[config.mk]
export PLATFORM = asap7
export DESIGN_NAME = mem_port_arbiter
export DESIGN_NICKNAME = d
export VERILOG_FILES = /design/src/rtl/mem_port_arbiter.sv
export SDC_FILE = /design/constraint.sdc
export NUM_CORES = 1
export LEC_CHECK = 0
export BUFFER_PORTS_ARGS = -buffer_cell BUFx4_ASAP7_75t_R
export CORE_ASPECT_RATIO = 0.5
export CORE_MARGIN = 3
export CORE_UTILIZATION = 23
export CORNER = BC
export DETAILED_ROUTE_END_ITERATION = 8
export PLACE_DENSITY = 0.46
export SLEW_MARGIN = 20
export SYNTH_ARGS = -nofsm -noshare
export SYNTH_HDL_FRONTEND = slang
export SYNTH_SLANG_ARGS = --single-unit
[constraint.sdc]
# times in ps, capacitances in fF
create_clock -name clk_i -period 190 [get_ports clk_i]
set_input_delay 28.5 -clock clk_i [delete_from_list [all_inputs] [get_ports clk_i]]
set_output_delay 28.5 -clock clk_i [all_outputs]
set_load 0.5 [all_outputs]
[src/rtl/mem_port_arbiter.sv]
// mem_port_arbiter
// ----------------
// Shares one 256x8 synchronous memory among three requesters: instruction
// fetch (F), data load/store (D) and a host/debug loader (H). Only one access
// is in flight at a time. Each access walks IDLE -> ISSUE -> RESP. From RESP
// the next access can be issued back-to-back, so sustained throughput is one
// access every two cycles.
//
// Arbitration
//   Default build (MEM_ARB_RR_EN undefined):
//     fixed priority D > F > H, plus an aging counter. When H has waited
//     AGE_MAX cycles it is promoted to top priority, so it cannot starve.
//   MEM_ARB_RR_EN defined:
//     round-robin over F, D, H. The search starts one past the last winner.
//
// Ports
//   clk_i, rst_i                clock, synchronous active-high reset
//   f_req_i, f_addr_i           fetch read request, held until f_ack_o
//   d_req_i, d_we_i, d_addr_i,  data load/store request, held until d_ack_o
//   d_wdata_i
//   h_req_i, h_we_i, h_addr_i,  host read/write request, held until h_ack_o
//   h_wdata_i
//   f_ack_o, d_ack_o, h_ack_o   one-cycle completion pulses, at most one high
//   rdata_o                     pass-through of mem_rdata_i, valid on read acks
//   mem_en_o, mem_we_o,         registered memory strobes, address and data
//   mem_addr_o, mem_wdata_o
//   mem_rdata_i                 memory read data, valid the cycle after mem_en_o
//   grant_id_o                  current/last owner: 0=F 1=D 2=H
//   busy_o                      high whenever the FSM is not IDLE
module mem_port_arbiter #(
  parameter int ADDR_W  = 8,
  parameter int DATA_W  = 8,
  parameter int AGE_MAX = 4
) (
  input  logic              clk_i,
  input  logic              rst_i,
  input  logic              f_req_i,
  input  logic [ADDR_W-1:0] f_addr_i,
  output logic              f_ack_o,
  input  logic              d_req_i,
  input  logic              d_we_i,
  input  logic [ADDR_W-1:0] d_addr_i,
  input  logic [DATA_W-1:0] d_wdata_i,
  output logic              d_ack_o,
  input  logic              h_req_i,
  input  logic              h_we_i,
  input  logic [ADDR_W-1:0] h_addr_i,
  input  logic [DATA_W-1:0] h_wdata_i,
  output logic              h_ack_o,
  output logic [DATA_W-1:0] rdata_o,
  output logic              mem_en_o,
  output logic              mem_we_o,
  output logic [ADDR_W-1:0] mem_addr_o,
  output logic [DATA_W-1:0] mem_wdata_o,
  input  logic [DATA_W-1:0] mem_rdata_i,
  output logic [1:0]        grant_id_o,
  output logic              busy_o
);

  typedef enum logic [1:0] {
    ST_IDLE  = 2'd0,
    ST_ISSUE = 2'd1,
    ST_RESP  = 2'd2
  } state_t;

  localparam logic [1:0] ID_F = 2'd0;
  localparam logic [1:0] ID_D = 2'd1;
  localparam logic [1:0] ID_H = 2'd2;

  state_t              state_q;
  logic                mem_en_q;
  logic                mem_we_q;
  logic [ADDR_W-1:0]   mem_addr_q;
  logic [DATA_W-1:0]   mem_wdata_q;
  logic [1:0]          grant_q;

  logic [3:0]          req_vec;   // {pad, H, D, F}
  logic                arb_valid;
  logic [1:0]          arb_id;

`ifdef MEM_ARB_RR_EN
  logic [1:0]          rr_last_q;
  logic [1:0]          rr_last_d;
`else
  localparam logic [3:0] AGE_LIM = 4'(AGE_MAX);
  logic [3:0]          age_q;
  logic [3:0]          age_d;
`endif

  // Requests that may compete this cycle. ISSUE never arbitrates.
  // In RESP the port being acked is masked, so it cannot win again
  // while its own ack is still on the wire.
  always_comb begin
    req_vec = {1'b0, h_req_i, d_req_i, f_req_i};
    if (state_q == ST_ISSUE) begin
      req_vec = 4'b0000;
    end else if (state_q == ST_RESP) begin
      req_vec[grant_q] = 1'b0;
    end
  end

`ifdef MEM_ARB_RR_EN
  // Round-robin. The three search orders are rotations of F,D,H,
  // starting just after the last winner.
  always_comb begin
    logic [1:0] o0, o1, o2;
    case (rr_last_q)
      ID_F:    begin o0 = ID_D; o1 = ID_H; o2 = ID_F; end
      ID_D:    begin o0 = ID_H; o1 = ID_F; o2 = ID_D; end
      default: begin o0 = ID_F; o1 = ID_D; o2 = ID_H; end
    endcase
    arb_valid = 1'b1;
    arb_id    = o0;
    if (req_vec[o0])      arb_id = o0;
    else if (req_vec[o1]) arb_id = o1;
    else if (req_vec[o2]) arb_id = o2;
    else                  arb_valid = 1'b0;
    rr_last_d = arb_valid ? arb_id : rr_last_q;
  end
`else
  // Fixed priority D > F > H, unless H has aged out.
  // The age counts every cycle H waits, including ISSUE cycles where
  // nobody can win. It clears when H wins or drops its request.
  always_comb begin
    arb_valid = 1'b1;
    arb_id    = ID_D;
    if (req_vec[ID_H] && (age_q >= AGE_LIM)) arb_id = ID_H;
    else if (req_vec[ID_D])                  arb_id = ID_D;
    else if (req_vec[ID_F])                  arb_id = ID_F;
    else if (req_vec[ID_H])                  arb_id = ID_H;
    else                                     arb_valid = 1'b0;

    if (!h_req_i || (arb_valid && arb_id == ID_H)) begin
      age_d = 4'd0;
    end else if (age_q < AGE_LIM) begin
      age_d = age_q + 4'd1;
    end else begin
      age_d = age_q;
    end
  end
`endif

  // Main FSM. The memory strobes and grant id are registered here.
  // A winner in IDLE or RESP loads its command and moves to ISSUE.
  // The ISSUE cycle always drops the strobe and moves to RESP.
  always_ff @(posedge clk_i) begin
    if (rst_i) begin
      state_q     <= ST_IDLE;
      mem_en_q    <= 1'b0;
      mem_we_q    <= 1'b0;
      mem_addr_q  <= '0;
      mem_wdata_q <= '0;
      grant_q     <= ID_F;
`ifdef MEM_ARB_RR_EN
      rr_last_q   <= ID_H;
`else
      age_q       <= 4'd0;
`endif
    end else begin
`ifdef MEM_ARB_RR_EN
      rr_last_q <= rr_last_d;
`else
      age_q     <= age_d;
`endif
      case (state_q)
        ST_IDLE, ST_RESP: begin
          if (arb_valid) begin
            state_q  <= ST_ISSUE;
            mem_en_q <= 1'b1;
            grant_q  <= arb_id;
            case (arb_id)
              ID_D: begin
                mem_we_q    <= d_we_i;
                mem_addr_q  <= d_addr_i;
                mem_wdata_q <= d_wdata_i;
              end
              ID_H: begin
                mem_we_q    <= h_we_i;
                mem_addr_q  <= h_addr_i;
                mem_wdata_q <= h_wdata_i;
              end
              default: begin
                mem_we_q   <= 1'b0;
                mem_addr_q <= f_addr_i;
              end
            endcase
          end else begin
            state_q  <= ST_IDLE;
            mem_en_q <= 1'b0;
            mem_we_q <= 1'b0;
          end
        end
        ST_ISSUE: begin
          state_q  <= ST_RESP;
          mem_en_q <= 1'b0;
          mem_we_q <= 1'b0;
        end
        default: begin
          state_q  <= ST_IDLE;
          mem_en_q <= 1'b0;
          mem_we_q <= 1'b0;
        end
      endcase
    end
  end

  // Acks decode from the state alone. Only one port owns RESP,
  // so two acks can never be high together.
  assign f_ack_o = (state_q == ST_RESP) && (grant_q == ID_F);
  assign d_ack_o = (state_q == ST_RESP) && (grant_q == ID_D);
  assign h_ack_o = (state_q == ST_RESP) && (grant_q == ID_H);

  assign rdata_o     = mem_rdata_i;
  assign mem_en_o    = mem_en_q;
  assign mem_we_o    = mem_we_q;
  assign mem_addr_o  = mem_addr_q;
  assign mem_wdata_o = mem_wdata_q;
  assign grant_id_o  = grant_q;
  assign busy_o      = (state_q != ST_IDLE);

endmodule

==> flow_metrics.env, run 1 <==
export IMPL_ctsLongestPathBuffers=2
export IMPL_grt_max_degree=15
export IMPL_relSlewSlack=0.712
export IMPL_cp_arrival_ps=247
export IMPL_dr_pass1_iters=4
export IMPL_clock_sinks=26
export IMPL_grt_usage=0.0348
export IMPL_cts_tree="built"
export IMPL_slew_violations=0
export IMPL_syn_nets=232
export IMPL_overflow=0
export IMPL_num_nets_final=330
export IMPL_required_ps=222
export IMPL_power_w=0.000759
export IMPL_violations="negative setup slack"
export IMPL_status="complete, but fails checks"
export IMPL_worst_slew_pin_slew_ps=92.3
export IMPL_critical_path_slowest_cell="DFFHQNx2"
export IMPL_htree_levels=1
export IMPL_yosysUniqueCellTypes=32
export IMPL_period_share=1.14
export IMPL_synth_top_area_share=0.340
export IMPL_cts_buffers=3
export IMPL_syn_inst=177
export IMPL_period_needed_ps=216
export IMPL_io_buffer_count=70
export IMPL_worst_path_buf_inv=3
export IMPL_clk_pin_slew_ps=22
export IMPL_clk_insertion_delay_late_ps=42
export IMPL_synth_seq_cells=26
export IMPL_cap_violations=0
export IMPL_fmax_mhz=4630
export IMPL_power_density_nw_per_um2=22000
export IMPL_yosys_top_cells_area="DFFHQNx1 34%, OA21x2 9.2%, AO221x1 5.2%"
export IMPL_busiest_layer="M2"
export IMPL_cts_root_buf="BUFx4"
export IMPL_antenna_cells=0
export IMPL_place_congestion=0.505
export IMPL_antenna_left=0
export IMPL_ctsHoldBuffers=0
export IMPL_die_area_sq_um=258
export IMPL_m4_usage=0.0230
export IMPL_yosys_area_top_type="DFFHQNx1"
export IMPL_tns_ps=-437
export IMPL_dp_worst_setup_slack_ps=-19.0
export IMPL_first_iter_violations=23
export IMPL_layout_drive_gt1_share=0.642
export IMPL_grt_pass1_vias=1944
export IMPL_fp_dieH_um=13.0
export IMPL_critPathMaxFanout=5
export IMPL_viasPerCell=6.06
export IMPL_row_count=24
export IMPL_p_leak_nw=23.3
export IMPL_design_core_area_sq_um=89.9
export IMPL_cp_slowest_stage_delay_ps=50
export IMPL_min_path_type="in -> reg"
export IMPL_crit_top_cell="BUFx6f"
export IMPL_worst_setup_path_type="reg -> reg"
export IMPL_die_width_um=19.9
export IMPL_avgSynthCellArea_sq_um=0.126
export IMPL_synth_warnings=1
export IMPL_m2_usage=0.0620
export IMPL_crit_path_end_kind="register"
export IMPL_ios=87
export IMPL_setup_slack_ps=-25.8
export IMPL_dp_hpwl_um=638
export IMPL_grt_pass1_wl_mm=1.09
export IMPL_use_m3=0.0612
export IMPL_irDropWorstVdd_mv=4.06
export IMPL_syn_area_sq_um=22.3
export IMPL_drt_total_wl_um=747
export IMPL_start_util=0.248
export IMPL_finalSetupViolCount=21
export IMPL_rsz0062_at_grt="yes"
export IMPL_syn2layout_area_growth_pct=55.1
export IMPL_cp_cell_sequence="INVx5 -> OR4x2 -> BUFx6f -> OA211x2 -> AO22x2 -> BUFx6f -> OA21x2 -> AOI211x1"
export IMPL_finish_utilization=0.384
export IMPL_final_hold_viol_count=0
export IMPL_cp_start_kind="register"
export IMPL_cp_top_family="compound AO/OA/AOI/OAI gates"
export IMPL_final_setup_skew_ps=2.69
export IMPL_post_route_drc_count=0
export IMPL_vias=1950
export IMPL_yosysSeqAreaShare=0.340
export IMPL_fillers=458
export IMPL_detail_route_wl_per_cell_um=2.32
==> synth_stat cells <==
cell type and number:
BUFx6f 4, DFFHQNx1 26, NOR3x1 1, INVx2 2, OA222x2 6, AND4x2 1
AO222x2 1, AND5x1 1, AO221x2 1, INVx1 24, AO22x2 1, NOR2x1 10
AND2x2 11, NAND2x1 5, OAI21x1 1, BUFx2 12, AND3x1 12, OA211x2 2
AO21x1 4, XNOR2x2 1, OR4x2 2, AND2x4 1, NAND2x2 2, OA21x2 20
NAND3x1 1, AO221x1 8, BUFx3 2, AOI211x1 2, INVx5 1, OR3x1 3
AOI21x1 8, AO32x1 1
==> placed cells by master, fill, tap and decap left out <==
cell type	count
AND2x2	10
AND2x4	2
AND3x1	12
AND4x2	1
AND5x1	1
AO21x1	2
AO21x2	2
AO221x1	8
AO221x2	1
AO222x2	1
AO22x2	1
AO32x1	1
AOI211x1	2
AOI21x1	8
BUFx12f	1
BUFx3	29
BUFx4	71
BUFx4f	2
BUFx6f	12
DFFHQNx1	25
DFFHQNx2	1
INVx1	22
INVx2	3
INVx3	1
INVx5	1
NAND2x1	4
NAND2x2	3
NAND3x2	1
NOR2x1	10
NOR3x2	1
OA211x2	2
OA21x2	20
OA222x2	6
OAI21x1	1
OR3x1	2
OR3x2	1
OR4x2	2
XNOR2x2	1
==> state kept, by name, indices dropped and copies added (netlist names) <==
signal       count
mem_wdata_o      8
state_q          2
mem_we_o         1
mem_en_o         1
grant_id_o       2
age_q            4
mem_addr_o       8
==> through the flow <==
| step | area (sq um) | instances | hold slack (ps) |
|---|---|---|---|
| floorplan | 22.4 | 177 | 31.3 |
| global placement | 32.8 | 312 | 37.0 |
| detailed placement | 32.8 | 312 | 37.2 |
| CTS | 33.9 | 320 | 3.86 |
| global route | 34.6 | 322 | 3.58 |
| finish | 34.6 | 322 | 5.72 |
==> layout make-up <==
type / count / area, sq um / area share
multi-input cells: 106 / 12.2 / 0.354
inverters: 27 / 1.31 / 0.0380
clock buffers: 4 / 0.423 / 0.0122
flip-flops and latches: 26 / 7.60 / 0.220
well taps: 48 / 1.40 / 0.0405
repair buffers: 111 / 11.6 / 0.336
==> path summary, 6_finish.rpt <==
path,from,slack [ps],cells after the start,end
setup reg to reg,state_q[0]$_SDFF_PP0_,-26,8,mem_wdata_o[7]$_SDFFE_PP0P_
hold reg to reg,age_q[2]$_SDFFE_PP0N_,37,1,age_q[2]$_SDFFE_PP0N_
setup / recovery,state_q[0]$_SDFF_PP0_,-26,8,mem_wdata_o[7]$_SDFFE_PP0P_
hold / removal,d_wdata_i[1],6,2,mem_wdata_o[1]$_SDFFE_PP0P_
==> cell families after synthesis <==
group           count (synthesis)  synth area share
compound gates                 55             0.307
xor+xnor                        1           0.00719
buf+inv                        45             0.130
flops                          26             0.340
simple gates                   50             0.216
==> where the power goes <==
group          total (W)  switching (W)  internal [W]
registers       0.000276      0.0000184      0.000257
logic           0.000365       0.000138      0.000227
clock network   0.000118      0.0000674     0.0000510
total           0.000759       0.000224      0.000535
==> what timing repair did <==
item | CTS | global route
resized for setup | 10 | 12
endpoints found under the hold margin | 0 | 0
setup endpoints to repair | 25 | 24
setup buffers | 3 | 4
pin swaps | 4 | 7
gates cloned | 1 | 0
==> routing by layer <==
layer / wire length (um) / vias to the layer above / share of wire
M7: 0 / - / 0
M2: 258 / 972 / 0.35
M1: - / 804 / -
M3: 308 / 110 / 0.41
M5: 92 / 0 / 0.12
M4: 86 / 64 / 0.12
M6: 0 / 0 / 0
Note: power is estimated with default switching activity, not from simulation.
==> inputs of run 2 (changes only) <==
--- a/config.mk
+++ b/config.mk
@@ -6,12 +6,14 @@
 export NUM_CORES = 1
 export LEC_CHECK = 0
 export BUFFER_PORTS_ARGS = -buffer_cell BUFx4_ASAP7_75t_R
+export CELL_PAD_IN_SITES_DETAIL_PLACEMENT = 1
+export CELL_PAD_IN_SITES_GLOBAL_PLACEMENT = 2
 export CORE_ASPECT_RATIO = 0.5
-export CORE_MARGIN = 3
+export CORE_MARGIN = 1
 export CORE_UTILIZATION = 23
 export CORNER = BC
 export DETAILED_ROUTE_END_ITERATION = 8
-export PLACE_DENSITY = 0.46
+export PLACE_DENSITY = 0.71
 export SLEW_MARGIN = 20
 export SYNTH_ARGS = -nofsm -noshare
 export SYNTH_HDL_FRONTEND = slang
==> constraint.sdc (replaced) <==
# times in ps, capacitances in fF
create_clock -name clk_i -period 190 [get_ports clk_i]
set_input_delay 19 -clock clk_i [delete_from_list [all_inputs] [get_ports clk_i]]
set_output_delay 19 -clock clk_i [all_outputs]
set_load 0.5 [all_outputs]
==> flow_metrics.env, run 2 (synthesis results as in run 1) <==
export IMPL_status="complete, but fails checks"
export IMPL_violations="negative setup slack"
export IMPL_vias=2070
export IMPL_fp_dieH_um=8.96
export IMPL_cp_top_family="compound AO/OA/AOI/OAI gates"
export IMPL_die_area_sq_um=143
export IMPL_die_width_um=15.9
export IMPL_min_from="d_we_i"
export IMPL_pwr_share_seq=0.359
export IMPL_dr_pass1_iters=3
export IMPL_io_buffer_count=70
export IMPL_layout_commonest_cell="BUFx4"
export IMPL_row_count=25
export IMPL_power_density_nw_per_um2=21700
export IMPL_num_nets_final=341
export IMPL_final_cell_mix="70 x BUFx4, 25 x DFFHQNx1, 24 x BUFx3"
export IMPL_post_route_drc_count=0
export IMPL_cp_start_kind="register"
export IMPL_period_needed_ps=209
export IMPL_fmax_mhz=4790
export IMPL_slew_violations=0
export IMPL_multi_input_area_sq_um=12.5
export IMPL_fin_area_sq_um=35.5
export IMPL_reg2reg_from="grant_id_o[0]$_SDFFE_PP0P_"
export IMPL_setup_slack_ps=-18.6
export IMPL_startpoint="grant_id_o[0]$_SDFFE_PP0P_"
export IMPL_first_iter_violations=32
export IMPL_reg2reg_depth=8
export IMPL_clkPwrFrac=0.154
export IMPL_cp_slowest_stage_delay_ps=47
export IMPL_tns_ps=-301
export IMPL_detail_route_wl_per_cell_um=1.94
export IMPL_wl_m2_um=245
export IMPL_overflow=0
export IMPL_syn2layout_area_growth_pct=59.4
export IMPL_m3_length_um=301
export IMPL_clk_insertion_delay_late_ps=42
export IMPL_fillers=562
export IMPL_grt_pass1_vias=2201
export IMPL_htree_levels=1
export IMPL_worst_path_buf_inv=3
export IMPL_rsz0062_at_grt="yes"
export IMPL_drt_total_wl_um=649
export IMPL_finalSetupViolCount=22
export IMPL_grt_usage=0.0570
export IMPL_antenna_left=0
export IMPL_required_ps=225
export IMPL_grt_max_degree=15
export IMPL_worst_setup_path_type="reg -> reg"
export IMPL_viasPerCell=6.18
export IMPL_antenna_cells=0
export IMPL_grt_pass1_wl_mm=1.01
export IMPL_relSlewSlack=0.713
export IMPL_p_switching_w=0.000228
export IMPL_clk_pin_slew_ps=22
export IMPL_design_core_area_sq_um=93.7
export IMPL_ios=87
export IMPL_r2r_slack_ps=-19
export IMPL_cap_violations=0
export IMPL_worst_slew_pin_slew_ps=91.8
export IMPL_layout_drive_gt1_share=0.653
export IMPL_placed_area_sq_um=32.2
export IMPL_clock_sinks=26
export IMPL_cts_tree="built"
export IMPL_regArea_sq_um=7.60
export IMPL_cp_depth=8
export IMPL_cts_root_buf="BUFx4"
export IMPL_critical_path_slowest_cell="DFFHQNx1"
export IMPL_crit_path_end_kind="register"
export IMPL_place_congestion=0.520
export IMPL_p_sw_frac=0.296
export IMPL_period_share=1.10
export IMPL_min_path_type="in -> reg"
export IMPL_p_int_w=0.000542
export IMPL_cp_cell_sequence="INVx2 -> BUFx3 -> AND4x2 -> OA211x2 -> AO22x2 -> BUFx6f -> AND2x2 -> OA21x2"
export IMPL_final_setup_skew_ps=2.94
export IMPL_critPathMaxFanout=6
export IMPL_ctsLongestPathBuffers=2
export IMPL_start_util=0.238
export IMPL_final_hold_viol_count=0
export IMPL_combinationalPowerShare=0.487
export IMPL_hold_depth=3
export IMPL_p_leak_nw=23.5
export IMPL_wl_m4_um=40
export IMPL_irDropWorstVdd_mv=4.66
export IMPL_cts_buffers=3
export IMPL_dp_hpwl_um=502
export IMPL_cp_arrival_ps=243
-- run 2: changes by cell type in the layout (fill, tap and decap cells not counted), moves of 2 or more --
cell    change
AND2x2      -4
AND2x4      +4
BUFx2      +16
BUFx3       -5
BUFx6f      +2
-- run 2: worst reg2reg max path: stages, from the launching register on --
cell and delay [ps]:
DFFHQNx1 47, INVx2 14, BUFx3 16, AND4x2 28, OA211x2 24, AO22x2 26
BUFx6f 17, AND2x2 16, OA21x2 14
-- run 2: area by class of cell --
class	count	area share
Multi-Input combinational cell	106	0.352
Clock buffer	4	0.0119
Tap cell	50	0.0410
Sequential cell	26	0.214
Timing Repair Buffer	122	0.345
Inverter	27	0.0369
-- run 2: repair_timing --
| action | CTS | global route |
|---|---|---|
| gates cloned | 1 | 1 |
| hold buffers | 16 | 0 |
| endpoints found under the hold margin | 11 | 0 |
| pin swaps | 11 | 11 |
| setup buffers | 5 | 1 |
| setup endpoints to repair | 26 | 28 |
| resized for setup | 20 | 8 |
-- run 2: worst paths after layout --
kind,to
max,mem_addr_o[4]$_SDFFE_PP0P_
min,mem_we_o$_SDFF_PP0_
max reg2reg,mem_addr_o[4]$_SDFFE_PP0P_
min reg2reg,age_q[2]$_SDFFE_PP0N_
-- run 2: stage by stage --
stage | cells | setup WS, ps | hold slack, ps | utilization | total power, W
3_5_place_dp | 307 | -16.8 | 37.1 | 0.344 | 0.000624
2_1_floorplan | 177 | -20.9 | 21.8 | - | 0.000480
4_1_cts | 333 | -17.6 | 5.46 | 0.374 | 0.000766
3_3_place_gp | 307 | -16.5 | 36.4 | 0.344 | 0.000622
6_report | 335 | -18.6 | 6.00 | 0.379 | 0.000770
5_1_grt | 335 | -23.0 | 5.02 | 0.379 | 0.000796
-- run 2: layer usage --
layer / share of wire / up-vias / global-route usage
M4: 0.062 / 69 / 0.0214
M3: 0.46 / 101 / 0.109
M2: 0.38 / 1074 / 0.115
M1: - / 826 / -
M5: 0.096 / 0 / 0.0334
M7: 0 / - / 0
M6: 0 / 0 / 0
-- run 2: power groups by stage --
stage,logic [W],registers (W),clock network (W)
floorplan,0.000196,0.000283,0
global placement,0.000337,0.000285,0
detailed placement,0.000339,0.000285,0
CTS,0.000367,0.000277,0.000122
global route,0.000391,0.000278,0.000127
finish,0.000375,0.000276,0.000119
==> inputs of run 3 (changes only) <==
--- a/config.mk
+++ b/config.mk
@@ -5,7 +5,7 @@
 export SDC_FILE = /design/constraint.sdc
 export NUM_CORES = 1
 export LEC_CHECK = 0
-export BUFFER_PORTS_ARGS = -buffer_cell BUFx4_ASAP7_75t_R
+export BUFFER_PORTS_ARGS = -buffer_cell BUFx2_ASAP7_75t_R
 export CELL_PAD_IN_SITES_DETAIL_PLACEMENT = 1
 export CELL_PAD_IN_SITES_GLOBAL_PLACEMENT = 2
 export CORE_ASPECT_RATIO = 0.5
==> flow_metrics.env, run 3 (synthesis results as in run 1) <==
export IMPL_status="complete, but fails checks"
export IMPL_violations="negative hold slack, negative setup slack"
export IMPL_row_count=25
export IMPL_drt_total_wl_um=645
export IMPL_detail_route_wl_per_cell_um=1.91
export IMPL_clkPwrFrac=0.160
export IMPL_die_width_um=15.9
export IMPL_period_needed_ps=209
export IMPL_clock_sinks=26
export IMPL_antenna_cells=0
export IMPL_grt_pass1_wl_um=967
export IMPL_dp_cells=305
export IMPL_cp_cell_sequence="INVx2 -> OR4x2 -> OA211x2 -> AO22x2 -> BUFx6f -> OA21x2 -> AOI211x1"
export IMPL_final_cell_mix="83 x BUFx2, 28 x BUFx3, 25 x DFFHQNx1"
export IMPL_num_nets_final=344
export IMPL_cts_buffers=3
export IMPL_pwr_share_seq=0.371
export IMPL_relSlewSlack=0.721
export IMPL_irDropWorstVdd_mv=6.12
export IMPL_p_sw_frac=0.309
export IMPL_dr_pass1_iters=4
export IMPL_grt_pass1_vias=2128
export IMPL_cap_violations=0
export IMPL_final_setup_skew_ps=3.54
export IMPL_vias=2122
export IMPL_place_congestion=0.531
export IMPL_setup_slack_ps=-19.0
export IMPL_finalSetupViolCount=23
export IMPL_fillers=567
export IMPL_layout_commonest_cell="BUFx2"
export IMPL_p_int_w=0.000516
export IMPL_viasPerCell=6.28
export IMPL_ctsLongestPathBuffers=2
export IMPL_fmax_mhz=4790
export IMPL_die_area_sq_um=143
export IMPL_grt_max_degree=15
export IMPL_worst_path_buf_inv=2
export IMPL_overflow=0
export IMPL_post_route_drc_count=0
export IMPL_cts_tree="built"
export IMPL_dp_hpwl_um=494
export IMPL_cp_top_family="compound AO/OA/AOI/OAI gates"
export IMPL_required_ps=219
export IMPL_period_share=1.10
export IMPL_first_iter_violations=38
export IMPL_clk_insertion_delay_late_ps=43
export IMPL_hold_slack_ps=-1.11
export IMPL_tns_ps=-298
export IMPL_power_density_nw_per_um2=22000
export IMPL_instances_no_fill=338
export IMPL_design_core_area_sq_um=93.7
export IMPL_start_util=0.238
export IMPL_cts_root_buf="BUFx4"
export IMPL_worst_slew_pin_slew_ps=89.4
export IMPL_cp_slowest_stage_delay_ps=48
export IMPL_crit_path_end_kind="register"
export IMPL_cp_arrival_ps=238
export IMPL_grt_usage=0.0548
export IMPL_final_hold_viol_count=2
export IMPL_critical_path_slowest_cell="DFFHQNx1"
export IMPL_slew_violations=0
export IMPL_combinationalPowerShare=0.470
export IMPL_rsz0062_at_grt="yes"
export IMPL_syn2layout_area_growth_pct=52.3
export IMPL_critPathMaxFanout=4
export IMPL_worst_setup_path_type="reg -> reg"
export IMPL_layout_drive_gt1_share=0.646
export IMPL_ios=87
export IMPL_p_leak_nw=21.9
export IMPL_p_switching_w=0.000230
export IMPL_antenna_left=0
export IMPL_min_path_type="in -> reg"
export IMPL_io_buffer_count=70
export IMPL_cp_start_kind="register"
export IMPL_htree_levels=1
export IMPL_clk_pin_slew_ps=25
export IMPL_fp_dieH_um=8.96
run 3: changes by cell type in the layout (fill, tap and decap cells not counted):
| cell | change |
|---|---|
| INVx1 | +1 |
| BUFx2 | +67 |
| INVx2 | -1 |
| AND2x4 | +2 |
| BUFx12f | +1 |
| BUFx3 | +4 |
| BUFx6f | -2 |
| AND2x2 | -2 |
| BUFx4 | -67 |
| NAND2x1 | +1 |
| AO21x2 | -1 |
| AO21x1 | +1 |
| NAND2x2 | -1 |
run 3: power by group through the flow:
stage,clock network (W),logic (W),registers (W)
2_1_floorplan,0,0.000196,0.000283
3_3_place_gp,0,0.000301,0.000285
3_5_place_dp,0,0.000304,0.000285
4_1_cts,0.000122,0.000336,0.000277
5_1_grt,0.000128,0.000365,0.000278
6_report,0.000119,0.000350,0.000276
run 3: final timing paths:
path                              start                     endpoint  slack (ps)  cells past startpoint
min reg2reg       age_q[2]$_SDFFE_PP0N_        age_q[2]$_SDFFE_PP0N_          37                      1
min                               rst_i   grant_id_o[0]$_SDFFE_PP0P_          -1                      2
max          grant_id_o[0]$_SDFFE_PP0P_  mem_wdata_o[7]$_SDFFE_PP0P_         -19                      7
max reg2reg  grant_id_o[0]$_SDFFE_PP0P_  mem_wdata_o[7]$_SDFFE_PP0P_         -19                      7
run 3: final cells by class:
type,count,area (sq um),area share
clock buffers,4,0.423,0.0125
inverters,27,1.30,0.0382
multi-input cells,106,12.5,0.369
flip-flops and latches,26,7.60,0.224
well taps,50,1.46,0.0430
repair buffers,125,10.6,0.313
run 3: through the flow:
stage | util | worst slack (ps) | cell area, sq um | total power [W]
CTS | 0.352 | -16.3 | 33.0 | 0.000735
floorplan | - | -20.9 | 22.4 | 0.000480
global route | 0.362 | -20.3 | 33.9 | 0.000771
global placement | 0.320 | -17.8 | 29.9 | 0.000586
finish | 0.362 | -19.0 | 33.9 | 0.000746
detailed placement | 0.320 | -20.0 | 29.9 | 0.000589
run 3: what timing repair did:
item / 4_1_cts / 5_1_grt
endpoints found under the setup margin: 21 / 25
gates resized for setup: 15 / 12
hold buffers: 15 / 0
pin swaps: 10 / 9
setup buffers: 9 / 3
hold endpoints to repair: 11 / 0
cloned: 1 / 1
run 3: metal layers:
metal,routed length (um),global-route usage
M4,42,0.0174
M3,304,0.112
M2,246,0.109
M7,0,0
M5,52,0.0276
M6,0,0
